## config.mk

```make
export PLATFORM = asap7
export DESIGN_NAME = arbitro_rr_param
export DESIGN_NICKNAME = d
export VERILOG_FILES = /design/src/rtl/arbitro_pkg.sv /design/src/rtl/arbitro_rr_param_rr_pick.sv /design/src/rtl/arbitro_rr_param.sv
export SDC_FILE = /design/constraint.sdc
export NUM_CORES = 1
export LEC_CHECK = 0
export ABC_CLOCK_PERIOD_IN_PS = 1570
export BUFFER_PORTS_ARGS = -buffer_cell BUFx2_ASAP7_75t_R
export CELL_PAD_IN_SITES_DETAIL_PLACEMENT = 0
export CELL_PAD_IN_SITES_GLOBAL_PLACEMENT = 1
export CORE_ASPECT_RATIO = 1.1
export CORE_UTILIZATION = 40
export CORNER = WC
export DETAILED_ROUTE_END_ITERATION = 6
export PLACE_DENSITY = 0.94
export SLEW_MARGIN = 20
export SYNTH_ARGS = -nofsm -noshare
export SYNTH_HDL_FRONTEND = slang
export SYNTH_SLANG_ARGS = --single-unit
```

## constraint.sdc

```tcl
# times in ps, capacitances in fF
create_clock -name clk -period 1570 [get_ports clk]
set_clock_uncertainty 10 [all_clocks]
set_input_delay 314 -clock clk [delete_from_list [all_inputs] [get_ports clk]]
set_output_delay 314 -clock clk [all_outputs]
set_load 5 [all_outputs]
```

## src/rtl/arbitro_pkg.sv

```systemverilog
// Shared types and helpers for the round-robin FIFO-to-FIFO arbiter.
package arbitro_pkg;

    localparam int DEF_NUM_CH  = 4;
    localparam int DEF_DATA_W  = 12;
    localparam int DEF_QUANTUM = 4;
    localparam int DEF_CNT_W   = 16;
    localparam int WORD_MAX_W  = 64;

    typedef enum logic {
        IDLE  = 1'b0,
        SERVE = 1'b1
    } state_t;

    function automatic int clog2(input int value);
        int res;
        res = 0;
        for (int i = 0; i < 31; i++) begin
            if ((1 << i) < value) res = i + 1;
        end
        return res;
    endfunction

    // Destination lives in the top dest_w bits of a data_w-bit word.
    function automatic logic [31:0] dest_field(input logic [WORD_MAX_W-1:0] word,
                                               input int data_w,
                                               input int dest_w);
        logic [WORD_MAX_W-1:0] shifted;
        shifted = word >> (data_w - dest_w);
        return shifted[31:0] & ((32'd1 << dest_w) - 32'd1);
    endfunction

endpackage

```

## src/rtl/arbitro_rr_param_rr_pick.sv

```systemverilog
// Combinational round-robin search: first set request at or after start, wrapping.
module rr_pick #(
    parameter int NUM_CH = 4,
    parameter int IDX_W  = 2
) (
    input  logic [NUM_CH-1:0] req,
    input  logic [IDX_W-1:0]  start,
    output logic              found,
    output logic [IDX_W-1:0]  idx
);

    logic [IDX_W-1:0] cand;

    // NUM_CH is a power of two, so IDX_W-bit addition wraps naturally.
    always_comb begin
        found = 1'b0;
        idx   = start;
        cand  = '0;
        for (int k = 0; k < NUM_CH; k++) begin
            cand = start + IDX_W'(k);
            if (!found && req[cand]) begin
                found = 1'b1;
                idx   = cand;
            end
        end
    end

endmodule

```

## src/rtl/arbitro_rr_param.sv

```systemverilog
// Round-robin arbiter draining NUM_CH show-ahead FIFOs into NUM_CH output FIFOs.
// Optional statistics counters are built when ARB_STATS_EN is defined.
//
//   state | meaning
//   IDLE  | search for next non-empty channel after grant, no pop
//   SERVE | pop granted channel up to QUANTUM words, stall on almost_full
module arbitro_rr_param
    import arbitro_pkg::*;
#(
    parameter int NUM_CH  = DEF_NUM_CH,
    parameter int DATA_W  = DEF_DATA_W,
    parameter int DEST_W  = clog2(NUM_CH),
    parameter int QUANTUM = DEF_QUANTUM,
    parameter int CNT_W   = DEF_CNT_W
) (
    input  logic                       clk,
    input  logic                       reset,
    input  logic [NUM_CH*DATA_W-1:0]   in_data,
    input  logic [NUM_CH-1:0]          in_empty,
    output logic [NUM_CH-1:0]          in_pop,
    input  logic [NUM_CH-1:0]          out_almost_full,
    output logic [NUM_CH-1:0]          out_push,
    output logic [DATA_W-1:0]          out_data,
    output logic [clog2(NUM_CH)-1:0]   grant,
`ifdef ARB_STATS_EN
    output logic [NUM_CH*CNT_W-1:0]    stats_words,
    output logic [CNT_W-1:0]           stats_stall,
`endif
    output logic                       busy
);

    localparam int GW = clog2(NUM_CH);
    localparam int CW = clog2(QUANTUM + 1);

    state_t          state, state_nxt;
    logic [GW-1:0]   grant_nxt;
    logic [CW-1:0]   count, count_nxt;
    logic [DATA_W-1:0] head;
    logic [DEST_W-1:0] dest;
    logic            pop_en;
    logic            pick_found;
    logic [GW-1:0]   pick_idx;

    rr_pick #(
        .NUM_CH (NUM_CH),
        .IDX_W  (GW)
    ) u_rr_pick (
        .req    (~in_empty),
        .start  (grant + GW'(1)),
        .found  (pick_found),
        .idx    (pick_idx)
    );

    always_comb begin
        head   = in_data[grant*DATA_W +: DATA_W];
        dest   = DEST_W'(dest_field(WORD_MAX_W'(head), DATA_W, DEST_W));
        pop_en = (state == SERVE) && !in_empty[grant] && !out_almost_full[dest]
                 && (count < CW'(QUANTUM));
        in_pop = '0;
        if (pop_en) in_pop[grant] = 1'b1;
    end

    always_comb begin
        state_nxt = state;
        grant_nxt = grant;
        count_nxt = count;
        case (state)
            IDLE: begin
                if (pick_found) begin
                    grant_nxt = pick_idx;
                    count_nxt = '0;
                    state_nxt = SERVE;
                end
            end
            SERVE: begin
                if (pop_en) count_nxt = count + CW'(1);
                // Quantum is judged on the post-increment count, so both exit causes merge here.
                if (in_empty[grant] || (count_nxt == CW'(QUANTUM))) state_nxt = IDLE;
            end
            default: state_nxt = IDLE;
        endcase
    end

    always_ff @(posedge clk or negedge reset) begin
        if (!reset) begin
            state    <= IDLE;
            grant    <= GW'(NUM_CH - 1);
            count    <= '0;
            out_push <= '0;
            out_data <= '0;
        end else begin
            state    <= state_nxt;
            grant    <= grant_nxt;
            count    <= count_nxt;
            out_push <= '0;
            if (pop_en) begin
                out_push[dest] <= 1'b1;
                out_data       <= head;
            end
        end
    end

    assign busy = (state == SERVE);

`ifdef ARB_STATS_EN
    logic [NUM_CH-1:0][CNT_W-1:0] words_q;
    logic [CNT_W-1:0]             stall_q;
    logic                         stall_now;

    assign stall_now   = (state == SERVE) && !in_empty[grant] && out_almost_full[dest]
                         && (count < CW'(QUANTUM));
    assign stats_words = words_q;
    assign stats_stall = stall_q;

    always_ff @(posedge clk or negedge reset) begin
        if (!reset) begin
            words_q <= '0;
            stall_q <= '0;
        end else begin
            for (int i = 0; i < NUM_CH; i++) begin
                if (out_push[i] && (words_q[i] != '1)) words_q[i] <= words_q[i] + CNT_W'(1);
            end
            if (stall_now && (stall_q != '1)) stall_q <= stall_q + CNT_W'(1);
        end
    end
`endif

endmodule

```

## Word-level counts from Yosys, hierarchy flattened

Index checks and enable logic that the tools add are counted.

- Register bits after elaboration: 22
- Bits of input ports: 58
- Output and inout port bits: 23

- $add $sub $neg: 5
- $mul: 1
- $lt $le $gt $ge: 9
- Equality and inequality tests: 2
- Shift-type cells: 1
- Mux-type cells: 32
- Bitwise operators: 2
- Reduce and logical (&&, ||, !) cells: 15

Operators by type and width:

| operator | count |
|---|---|
| indexed part select 48 x 7 -> 12 bit | 1 |
| < comparator 2 x 3 -> 1 bit (second input constant) | 6 |
| 2-to-1 mux 1 bit | 14 |
| binary-select mux 1 bit (select 2 bit) | 6 |
| 2-to-1 mux 3 bit | 3 |
| logical AND 1 bit | 8 |
| 2-to-1 mux 4 bit | 2 |
| 2-to-1 mux 2 bit | 3 |
| one-hot mux 3 bit (2 select lines) | 1 |
| zero test 1 bit | 5 |
| adder 2 x 1 -> 2 bit (second input constant) | 2 |
| adder 2 bit (second input constant) | 2 |
| demux 1 bit (select 2 bit) | 2 |
| >= comparator 2 x 1 -> 1 bit (second input constant) | 2 |
| multiplier 2 x 2 -> 4 bit (second input constant) | 1 |
| NOT 4 bit | 1 |
| adder 3 x 1 -> 3 bit (second input constant) | 1 |
| equality test 3 bit (second input constant) | 1 |
| < comparator 3 bit (second input constant) | 1 |
| != test 2 bit (second input constant) | 1 |
| one-hot mux 1 bit (2 select lines) | 1 |
| AND reduction 2 bit | 1 |
| logical OR 1 bit | 1 |
| NOT 1 bit | 1 |

## Longest topological paths before layout

Gate-level depths: netlist (run 1).

- Depth after elaboration: 15
- Depth in mapped cells: 9

## Modules after synthesis

A second synthesis (run 1) with hierarchy kept.

- Cells, all modules: 228
- Area total of the unflattened synthesis: 27.512 µm²

Modules (own cells, without submodules):

| module | times used | cells an instance | area each (µm²) |
|---|---|---|---|
| arbitro_rr_param | 1 | 213 | 25.967 |
| rr_pick | 1 | 15 | 1.545 |

## Worst setup path after synthesis (run 1)

Ideal clock, no wire load.

- Kind: input port to output port
- Start point: input port in_empty[1]
- End point: output port in_pop[3]
- Arrival time: 643.5 ps
- Data required time: 1246.0 ps
- Path slack: 602.5 ps
- Stages on the path: 9
- Buffers on the path: 3
- Cell sequence: BUFx2 > NAND2x1 > OA211x2 > OAI21x1 > AO211x2 > NAND2x2 > BUFx6f > BUFx4f > AND2x2

- Cells in the longest elaborated chain, start to end: 7

RTL lines:

| item | line | RTL |
|---|---|---|
| start: declaration | arbitro_rr_param.sv:19 | `input logic [NUM_CH-1:0] in_empty,` |
| binary-select mux 1 bit (select 2 bit) | arbitro_rr_param.sv:57 | `pop_en = (state == SERVE) && !in_empty[grant] && !out_almost_full[dest]` |
| 2-to-1 mux 1 bit (not written as such) | arbitro_rr_param.sv:57 |  |
| zero test 1 bit | arbitro_rr_param.sv:57 |  |
| logical AND 1 bit (2 in series) | arbitro_rr_param.sv:57 |  |
| logical AND 1 bit | arbitro_rr_param.sv:58 | `&& (count < CW'(QUANTUM));` |
| 2-to-1 mux 4 bit | arbitro_rr_param.sv:60 | `if (pop_en) in_pop[grant] = 1'b1;` |
| end: declaration | arbitro_rr_param.sv:20 | `output logic [NUM_CH-1:0] in_pop,` |

No other way between the ends. The select of a mux whose other input is x is not followed.

## Worst setup path in the final report (run 1)

- Start point: input port in_data[10]
- End point: output port in_pop[2]

- Cells in the longest elaborated chain, start to end: 7

RTL lines:

| item | line | RTL |
|---|---|---|
| start: declaration | arbitro_rr_param.sv:18 | `input logic [NUM_CH*DATA_W-1:0] in_data,` |
| indexed part select 48 x 7 -> 12 bit | arbitro_rr_param.sv:55 | `head = in_data[grant*DATA_W +: DATA_W];` |
| binary-select mux 1 bit (select 2 bit) | arbitro_rr_param.sv:57 |  |
| 2-to-1 mux 1 bit (not written as such) | arbitro_rr_param.sv:57 |  |
| zero test 1 bit | arbitro_rr_param.sv:57 |  |
| logical AND 1 bit | arbitro_rr_param.sv:57 |  |
| logical AND 1 bit | arbitro_rr_param.sv:58 |  |
| 2-to-1 mux 4 bit | arbitro_rr_param.sv:60 |  |

No other way between the ends. The select of a mux whose other input is x is not followed.

==> impl_results.md, run 1 <==
* Slowest CP cell: NAND2x2
* Main combinational cell family by area after synthesis: compound AO/OA/AOI/OAI gates
* Fin. max-slew vios at 0
* DRT Pass-1 Iters at 3
* Total core area at around 62 µm²
* Final std cells w/o fill at 370
* Pwr Density at approximately 3200 nW/µm²
* Most frequent cell after synthesis: INVx1
* Post-synth top flop: DFFASRHQNx1
* Remaining DRCs at 0
* Required @ worst endpoint at roughly 1200 ps
* Total negative slack at 0 ps
* Post-synthesis xor/xnor area fraction at 0%
* Max transition margin at between 30% and 40%
* Peak supply drop at roughly 0.00090 V
* Main area contributors after synthesis: DFFASRHQNx1 32%, OA211x2 11%, NAND2x1 8.8%, INVx1 7.8%, OAI21x1 5.8%
* Synth Cell Area at between 20 and 30 µm²
* Via density per instance at roughly 5.8
* Type of the worst setup path: in2out
* Largest net degree at the start of global routing at 53
* I/O Pins at 81
* MaxCap Viol Count at 0
* Cells after synthesis at about 220
* Yosys top cell area share at between 30% and 40%
* M3 Use GR at a little under an eighth
* Netlist cell types at 29
* Starting DRC count in detailed routing at 58
* Setup Buffers After CTS at 0
* Vias in the first global route at 2057
* Synth-to-Final Area Change at 30.0%
* Total gr overflow at 0
* Crit Path Max Fanout at 29
* Pleak at roughly 310 nW
* Min-delay worst type: reg2reg
* Max Freq at between 900 and 1000 MHz
* WP data arrival at just over 700 ps
* Placed cells at around 370
* YS warnings at 1
* Num CTS Buffers at 3
* Final min period at around 1000 ps
* Period utilization at about two thirds
* Seq cells post-synth at 22
* Hold_ws at 72.8 ps
* Hold_buf cts at 0
* Setup-failing EPs final at 0
* Share of layout cells above drive strength 1 at between 40% and 50%
* Global routing usage on M4 at roughly 2.3%
* DP Wirelength at between 400 and 500 µm
* DIE AREA at between 100 and 150 µm²
* Die height at ~10 µm
* Total power at between 100 and 150 µW
* Final GP Congestion at 0.523
* Post-CTS Resized at 0
* First-pass GRT wire length at between 800 and 900 µm
* CTS H-Tree Depth at 1
* Worst slew pin tran at between 200 and 250 ps
* CTS tree: done
* Post-Route WL at roughly 540 µm
* Die X at 9.68 µm
* Compound-cell area share of the yosys netlist at about a third
* Area leader, netlist: DFFASRHQNx1
* Crit end category: output pin
* Diode count at 0
* CP peak stage delay at between 100 and 150 ps
* Syn_area_per_cell at 0.120 µm²
* Clock Pin Slew Worst Setup and Hold Paths at about 55 ps
* PortBufs at 80
* Initial Util at 42.1%
* Synthesized-area fraction occupied by adder cells at 0%
* DR vias at about 2.1k
* Unrepaired setup endpoints after global routing: false
* Register area share after synthesis at approximately 32%
* CP Launch Type: primary input
* GR peak layer: M2
* CTS Buffer Depth at 2
* Crit-path cells: BUFx2, AND2x2, AO211x2, AO21x1, AO211x2, NAND2x2, AND3x1, BUFx2
* GR Util M2 at 14.0%
* Most frequent cells after synthesis: 46 x INVx1, 26 x NAND2x1, 25 x OA211x2
* Fillers at 360
* Fin. Hold Viols at 0
* Outcome: completed
* Async S/R FF share, synth at 100%
* Clk Latency, worst-skew pair at between 60 and 70 ps
* Root Driver: BUFx2
* Antenna-violating nets left at 0
* Drt wl/cell at ~1.5 µm
* Overall Global Routing Usage at under 10%
* Clock sinks at 22
* Rows at 30
* Layout Nets at 369
* Simple-Gate Fraction of Synth Area at between 20% and 30%
[cells by family (layout without fill, tap and decap cells)]
kind of cell    count (synthesis)  in the layout
compound gates                 74             74
buf+inv                        62            134
flops                          22             22
other cells                     1             22
simple gates                   58             58
[through the flow]
stage | utilization (%) | instance area, µm² | setup slack, ps
floorplan | - | 26.9 | 603
global placement | 54.1 | 33.3 | 534
detailed placement | 54.1 | 33.3 | 528
CTS | 54.7 | 33.7 | 527
global route | 54.7 | 33.7 | 503
finish | 54.7 | 33.7 | 527
[layout make-up]
cell class,instances,area [µm²],share of cell area [%]
Inverter,48,2.13,6.31
Multi-Input combinational cell,132,14.2,42.0
Tie cell,22,0.962,2.85
Sequential cell,22,8.34,24.7
Tap cell,60,1.75,5.19
Timing Repair Buffer,82,5.99,17.8
Clock buffer,4,0.394,1.17
[cells in the final DEF (no fill, tap or decap), types with 2 or more instances in the layout]
cell	Yosys	final
INVx2	2	2
INVx1	46	46
OAI21x1	13	13
AND2x2	7	7
BUFx2	9	84
AOI211x1	3	3
TIEHIx1	1	22
OR3x1	7	7
NOR2x1	6	6
OA21x2	12	12
AOI21x1	4	4
OA211x2	25	25
NAND2x1	26	26
DFFASRHQNx1	22	22
AO211x2	4	4
AND3x1	5	5
OR2x2	2	2
AO21x1	10	10
[power breakdown]
part           internal (mW)  switching [mW]  leakage, nW
logic                 0.0336          0.0442          252
registers             0.0208         0.00245         52.8
clock network        0.00322         0.00372         6.13
[worst paths after layout]
kind / slack (ps) / depth (start not counted) / from / to
setup reg to reg: 898 / 8 / grant[1] / count[1]
setup / recovery: 527 / 8 / in_data[10] / in_pop[2]
hold reg to reg: 73 / 1 / out_data[11] / out_data[11]
max in group asynchronous: 1223 / 1 / reset / grant[1]
min in group asynchronous: 247 / 1 / reset / out_data[7]
hold / removal: 73 / 1 / out_data[11] / out_data[11]
[worst max-delay path: cells and delay by family]
kind | cells | cell delay, ps
compound gates | 3 | 134
simple gates | 3 | 196
buf+inv | 2 | 67
[sequential cells by signal, indices dropped and copies added, names as in the netlist]
| signal | cells |
|---|---|
| out_data | 12 |
| busy | 1 |
| count | 3 |
| grant | 2 |
| out_push | 4 |
[metal layers]
metal,wire (µm),part of all wire (%)
M7,0,0
M6,0,0
M5,66,12
M4,48,8.9
M3,244,45
M2,177,33
Note: power is estimated with default switching activity, not from simulation.
==> run 2, diff against run 1 <==
--- a/config.mk
+++ b/config.mk
@@ -5,15 +5,15 @@
 export SDC_FILE = /design/constraint.sdc
 export NUM_CORES = 1
 export LEC_CHECK = 0
-export ABC_CLOCK_PERIOD_IN_PS = 1570
+export ABC_CLOCK_PERIOD_IN_PS = 897
 export BUFFER_PORTS_ARGS = -buffer_cell BUFx2_ASAP7_75t_R
 export CELL_PAD_IN_SITES_DETAIL_PLACEMENT = 0
 export CELL_PAD_IN_SITES_GLOBAL_PLACEMENT = 1
 export CORE_ASPECT_RATIO = 1.1
-export CORE_UTILIZATION = 40
+export CORE_UTILIZATION = 34
 export CORNER = WC
 export DETAILED_ROUTE_END_ITERATION = 6
-export PLACE_DENSITY = 0.94
+export PLACE_DENSITY = 0.86
 export SLEW_MARGIN = 20
 export SYNTH_ARGS = -nofsm -noshare
 export SYNTH_HDL_FRONTEND = slang
==> constraint.sdc (replaced) <==
# times in ps, capacitances in fF
create_clock -name clk -period 897 [get_ports clk]
set_clock_uncertainty 10 [all_clocks]
set_input_delay 179.4 -clock clk [delete_from_list [all_inputs] [get_ports clk]]
set_output_delay 179.4 -clock clk [all_outputs]
set_load 5 [all_outputs]
==> run 2 against run 1 <==
Combinational power is 74% higher. First-iteration DRC count is 28% lower. Critical path depth did not move. Die area is 14% higher. Largest power group unchanged. Critical endpoint is now in_pop[3].
==> impl_results.md, run 2 (synthesis results as in run 1) <==
* Post-Route WL at around 560 µm
* Overall Global Routing Usage at slightly above 6%
* Worst slack, placed at roughly 190 ps
* Commonest non-fill, non-tap cell in the layout: BUFx2
* Setup-failing EPs final at 0
* Share of layout cells above drive strength 1 at approximately 46%
* Diode count at 0
* Largest delay share family, worst path: compound AO/OA/AOI/OAI gates
* Rows at 33
* PortBufs at 80
* Fillers at 414
* Clock Pin Slew Worst Setup and Hold Paths at between 50 and 60 ps
* Root Driver: BUFx2
* Vias in the first global route at ~2.2k
* Crit-path cells: BUFx2, NAND2x1, OA211x2, OAI21x1, AO211x2, NAND2x2, AND2x2, BUFx2
* Largest regs: out_data: 12 flops, out_push: 4 flops, count: 3 flops
* Type of the worst setup path: reg2out
* Setup Buffers After CTS at 0
* DIE AREA at around 120 µm²
* Total gr overflow at 0
* CTS H-Tree Depth at 1
* CP dominant cell by count: BUFx2
* Max FFs per register at 12
* Clk Latency, worst-skew pair at roughly 70 ps
* Hold_buf cts at 0
* Total power at about 190 µW
* Biggest register: out_data
* Num CTS Buffers at 3
* Max Freq at approximately 1300 MHz
* First-pass GRT wire length at 909 µm
* Total core area at roughly 74 µm²
* Worst R2R Path Depth at 9
* Clock sinks at 22
* Fin. Hold Viols at 0
* Post-CTS Resized at 0
* Crit path depth at 8
* CP peak stage delay at 129 ps
* Wire length on M3 at around 250 µm
* Final Util at between 40% and 50%
* Largest net degree at the start of global routing at 33
* Final min period at just under 800 ps
* Synth-to-Final Area Change at 31.2%
* Outcome: completed
* Most frequent cells in the layout: 87 x BUFx2, 46 x INVx1, 26 x NAND2x1, 25 x OA211x2
* Unrepaired setup endpoints after global routing: false
* Period utilization at 88.7%
* Peak supply drop at 0.00140 V
* CTS tree: done
* Pwr Density at 5580 nW/µm²
* Total negative slack at 0 ps
* CTS Buffer Depth at 2
* M4 WL at roughly 38 µm
* Final GP Congestion at 0.517
* Dpl cell area at around 34 µm²
* MaxCap Viol Count at 0
* Max transition margin at between 30% and 40%
* I/O Pins at a little over 80
* Crit end category: output pin
* Slowest CP cell: DFFASRHQNx1
* Via density per instance at around 5.7
* Fin. max-slew vios at 0
* Initial Util at between 30% and 40%
* Die height at approximately 11 µm
* Pleak at about 310 nW
* Placed cells at between 300 and 400
* Layout Nets at ~370
* Remaining DRCs at 0
* Worst slew pin tran at 194 ps
* Final instance area at 34.0 µm²
* CP Launch Type: flip-flop
* Die X at between 10 and 15 µm
* Final WS setup at about 100 ps
* Starting DRC count in detailed routing at 42
* Final std cells w/o fill at 378
* Antenna-violating nets left at 0
* Buf+Inv Stages, Crit Path at 2
* Drt wl/cell at roughly 1.5 µm
* Hold_ws at ~70 ps
* DP Wirelength at between 400 and 500 µm
* Crit Path Max Fanout at 21
* DR vias at 2136
* Required @ worst endpoint at approximately 700 ps
* DRT Pass-1 Iters at 3
* M2 Wirelength at just under 200 µm
* Hold Crit Depth at 1
* WP data arrival at just over 600 ps
* Min-delay worst type: reg2reg
## run 2: cell count changes in the layout (fill, tap and decap cells not counted), sizes merged
| cell | before | now |
|---|---|---|
| BUF | 86 | 88 |
## run 2: routing by layer
metal | global-route usage, % | up-vias | part of all wire (%)
M7 | 0 | - | 0
M6 | 0 | 0 | 0
M5 | 4.83 | 0 | 13
M4 | 1.69 | 60 | 6.8
M3 | 11.3 | 133 | 45
M2 | 12.1 | 1056 | 35
M1 | - | 887 | -
## run 2: area by class of cell
cell class | instances | area, µm² | area share, %
Multi-Input combinational cell | 132 | 14.2 | 41.6
Clock buffer | 4 | 0.394 | 1.16
Sequential cell | 22 | 8.34 | 24.5
Timing Repair Buffer | 84 | 6.12 | 18.0
Tie cell | 22 | 0.962 | 2.83
Inverter | 48 | 2.13 | 6.25
Tap cell | 66 | 1.92 | 5.65
## run 2: path summary, 6_finish.rpt
kind,from,endpoint,slack (ps)
setup / recovery,grant[1],in_pop[3],101
hold / removal,out_data[11],out_data[11],72
setup reg to reg,grant[1],count[1],238
hold reg to reg,out_data[11],out_data[11],72
max in group asynchronous,reset,grant[1],684
min in group asynchronous,reset,out_data[9],109
## run 2: power by group
part / switching [mW] / internal [mW] / total, mW
Clock: 0.00686 / 0.00563 / 0.0125
Sequential: 0.00446 / 0.0364 / 0.0409
Combinational: 0.0775 / 0.0587 / 0.136
Total: 0.0889 / 0.101 / 0.190
## run 2: worst register-to-register path: cells and delay by family (launching register included)
| kind | cells | stage delay [ps] |
|---|---|---|
| flops | 1 | 135 |
| buf+inv | 2 | 186 |
| simple gates | 3 | 134 |
| compound gates | 4 | 176 |
==> run 3, diff against run 2 <==
--- a/config.mk
+++ b/config.mk
@@ -5,15 +5,15 @@
 export SDC_FILE = /design/constraint.sdc
 export NUM_CORES = 1
 export LEC_CHECK = 0
-export ABC_CLOCK_PERIOD_IN_PS = 897
+export ABC_CLOCK_PERIOD_IN_PS = 795
 export BUFFER_PORTS_ARGS = -buffer_cell BUFx2_ASAP7_75t_R
 export CELL_PAD_IN_SITES_DETAIL_PLACEMENT = 0
 export CELL_PAD_IN_SITES_GLOBAL_PLACEMENT = 1
 export CORE_ASPECT_RATIO = 1.1
-export CORE_UTILIZATION = 34
+export CORE_UTILIZATION = 37
 export CORNER = WC
 export DETAILED_ROUTE_END_ITERATION = 6
-export PLACE_DENSITY = 0.86
+export PLACE_DENSITY = 0.88
 export SLEW_MARGIN = 20
 export SYNTH_ARGS = -nofsm -noshare
 export SYNTH_HDL_FRONTEND = slang
==> constraint.sdc (replaced) <==
# times in ps, capacitances in fF
create_clock -name clk -period 795 [get_ports clk]
set_clock_uncertainty 10 [all_clocks]
set_input_delay 159 -clock clk [delete_from_list [all_inputs] [get_ports clk]]
set_output_delay 159 -clock clk [all_outputs]
set_load 5 [all_outputs]
==> run 3 against run 2 <==
Core utilization is 3.3 points higher. Combinational power is 14% higher. Routed wire length is 0.36% lower. Power is 12% higher. Critical path depth is 1 lower. First-iteration DRC count is 38% lower. Worst hold slack better by 1.7 ps. Cell count is 0.26% lower. Non-clock buffer count is 1 higher. Critical path type unchanged. Critical endpoint is now in_pop[0]. Highest routed layer unchanged.
==> impl_results.md, run 3 (synthesis results as in run 1) <==
* Min-delay worst type: reg2reg
* Clock Pin Slew Worst Setup and Hold Paths at a little under 60 ps
* Required @ worst endpoint at ~630 ps
* Max Freq at approximately 1300 MHz
* R2r startpoint: grant[0]
* Crit Path Max Fanout at 19
* Pleak at 312 nW
* Final WS setup at between 40 and 50 ps
* Drt wl/cell at ~1.5 µm
* Pwr Density at 6260 nW/µm²
* Hold_buf cts at 0
* Via density per instance at a little under 6
* Unrepaired setup endpoints after global routing: false
* Hold Crit Depth at 1
* Worst slack, placed at ~110 ps
* Total gr overflow at 0
* Final min period at 752 ps
* Largest delay share family, worst path: compound AO/OA/AOI/OAI gates
* Period utilization at between 90% and 100%
* PortBufs at 80
* Layout Nets at about 370
* Die height at about 11 µm
* Max FFs per register at 12
* Worst slew pin tran at between 150 and 200 ps
* Setup-failing EPs final at 0
* Num CTS Buffers at 3
* Peak supply drop at 0.00132 V
* Type of the worst setup path: reg2out
* HP Start: out_data[11]
* Largest regs: out_data: 12 flops, out_push: 4 flops, count: 3 flops
* Worst Hold Path EP: out_data[11]
* CTS H-Tree Depth at 1
* Root Driver: BUFx2
* R2R setup slack at 147 ps
* Fillers at 411
* Final std cells w/o fill at 377
* Clock sinks at 22
* Hold_ws at approximately 73 ps
* MaxCap Viol Count at 0
* Total core area at just under 70 µm²
* DRT Pass-1 Iters at 3
* Most frequent cells in the layout: 87 x BUFx2, 46 x INVx1, 26 x NAND2x1, 25 x OA211x2
* First-pass GRT wire length at approximately 900 µm
* Die X at about 10 µm
* Fin. max-slew vios at 0
* Antenna-violating nets left at 0
* Biggest register: out_data
* Synth-to-Final Area Change at 30.9%
* Post-CTS Resized at 0
* Outcome: completed
* DIE AREA at around 110 µm²
* DR vias at 2210
* Clk Latency, worst-skew pair at about 70 ps
* Rows at 32
* Commonest non-fill, non-tap cell in the layout: BUFx2
* Largest net degree at the start of global routing at slightly below 50
* Starting DRC count in detailed routing at 26
* CP peak stage delay at 127 ps
* DP Wirelength at between 400 and 500 µm
* Max transition margin at around 40%
* Diode count at 0
* I/O Pins at roughly 80
* Placed cells at between 300 and 400
* Total negative slack at 0 ps
* Crit path launch: grant[0]
* Crit-path cells: INVx2, OA211x2, AO21x1, AO211x2, NAND2x2, AND3x1, BUFx2
* Buf+Inv Stages, Crit Path at 2
* Share of layout cells above drive strength 1 at 46.3%
* Vias in the first global route at between 2k and 2.5k
* Post-Route WL at approximately 560 µm
* Crit end category: output pin
* CTS tree: done
* Final Util at about 50%
* Remaining DRCs at 0
* CTS Buffer Depth at 2
* Worst R2R Path Depth at 8
* Initial Util at between 30 and 40%
* RR Endpoint: count[1]
* Final GP Congestion at 0.507
* Fin. Hold Viols at 0
* Slowest CP cell: DFFASRHQNx1
* Overall Global Routing Usage at 6.42%
* CP Launch Type: flip-flop
* WP data arrival at 583 ps
* Setup Buffers After CTS at 0
-- run 3: per-stage QoR --
step | power [mW] | cell area (µm²)
finish | 0.213 | 34.0
global route | 0.222 | 34.0
CTS | 0.213 | 33.8
detailed placement | 0.202 | 33.5
global placement | 0.201 | 33.5
floorplan | 0.182 | 26.9
-- run 3: metal layers --
| metal | vias to the layer above | wire length (µm) | share of wire [%] | GRT usage (%) |
|---|---|---|---|---|
| M1 | 889 | - | - | - |
| M2 | 1141 | 191 | 34 | 12.6 |
| M3 | 119 | 261 | 47 | 12.9 |
| M4 | 61 | 36 | 6.5 | 1.55 |
| M5 | 0 | 67 | 12 | 4.40 |
| M6 | 0 | 0 | 0 | 0 |
| M7 | - | 0 | 0 | 0 |
-- run 3: worst reg2reg max path: cells and delay by family (launching register included) --
kind / cells / stage delay [ps]
AO/OA/AOI/OAI: 4 / 230
buffers and inverters: 2 / 160
flip-flops: 1 / 127
AND/OR/NAND/NOR: 2 / 98
-- run 3: layout make-up --
cell class,count,area (µm²),area share [%]
Clock inverter,1,0.0729,0.215
Timing Repair Buffer,85,6.21,18.3
Tie cell,22,0.962,2.83
Multi-Input combinational cell,132,14.2,41.7
Sequential cell,22,8.34,24.5
Clock buffer,3,0.219,0.644
Tap cell,64,1.87,5.49
Inverter,48,2.13,6.27
-- run 3: power by group --
part,switching (mW),total [mW],internal (mW)
clock,0.00790,0.0114,0.00351
sequential,0.00506,0.0462,0.0410
combinational,0.0878,0.155,0.0669
-- run 3: worst max-delay path by stage --
stage	endpoint	slack [ps]	cells past startpoint
6_report	in_pop[0]	43	7
5_1_grt	in_pop[0]	20	7
4_1_cts	in_pop[0]	15	7
3_5_place_dp	in_pop[0]	105	7
3_3_place_gp	in_pop[0]	113	7
2_1_floorplan	in_pop[3]	138	9
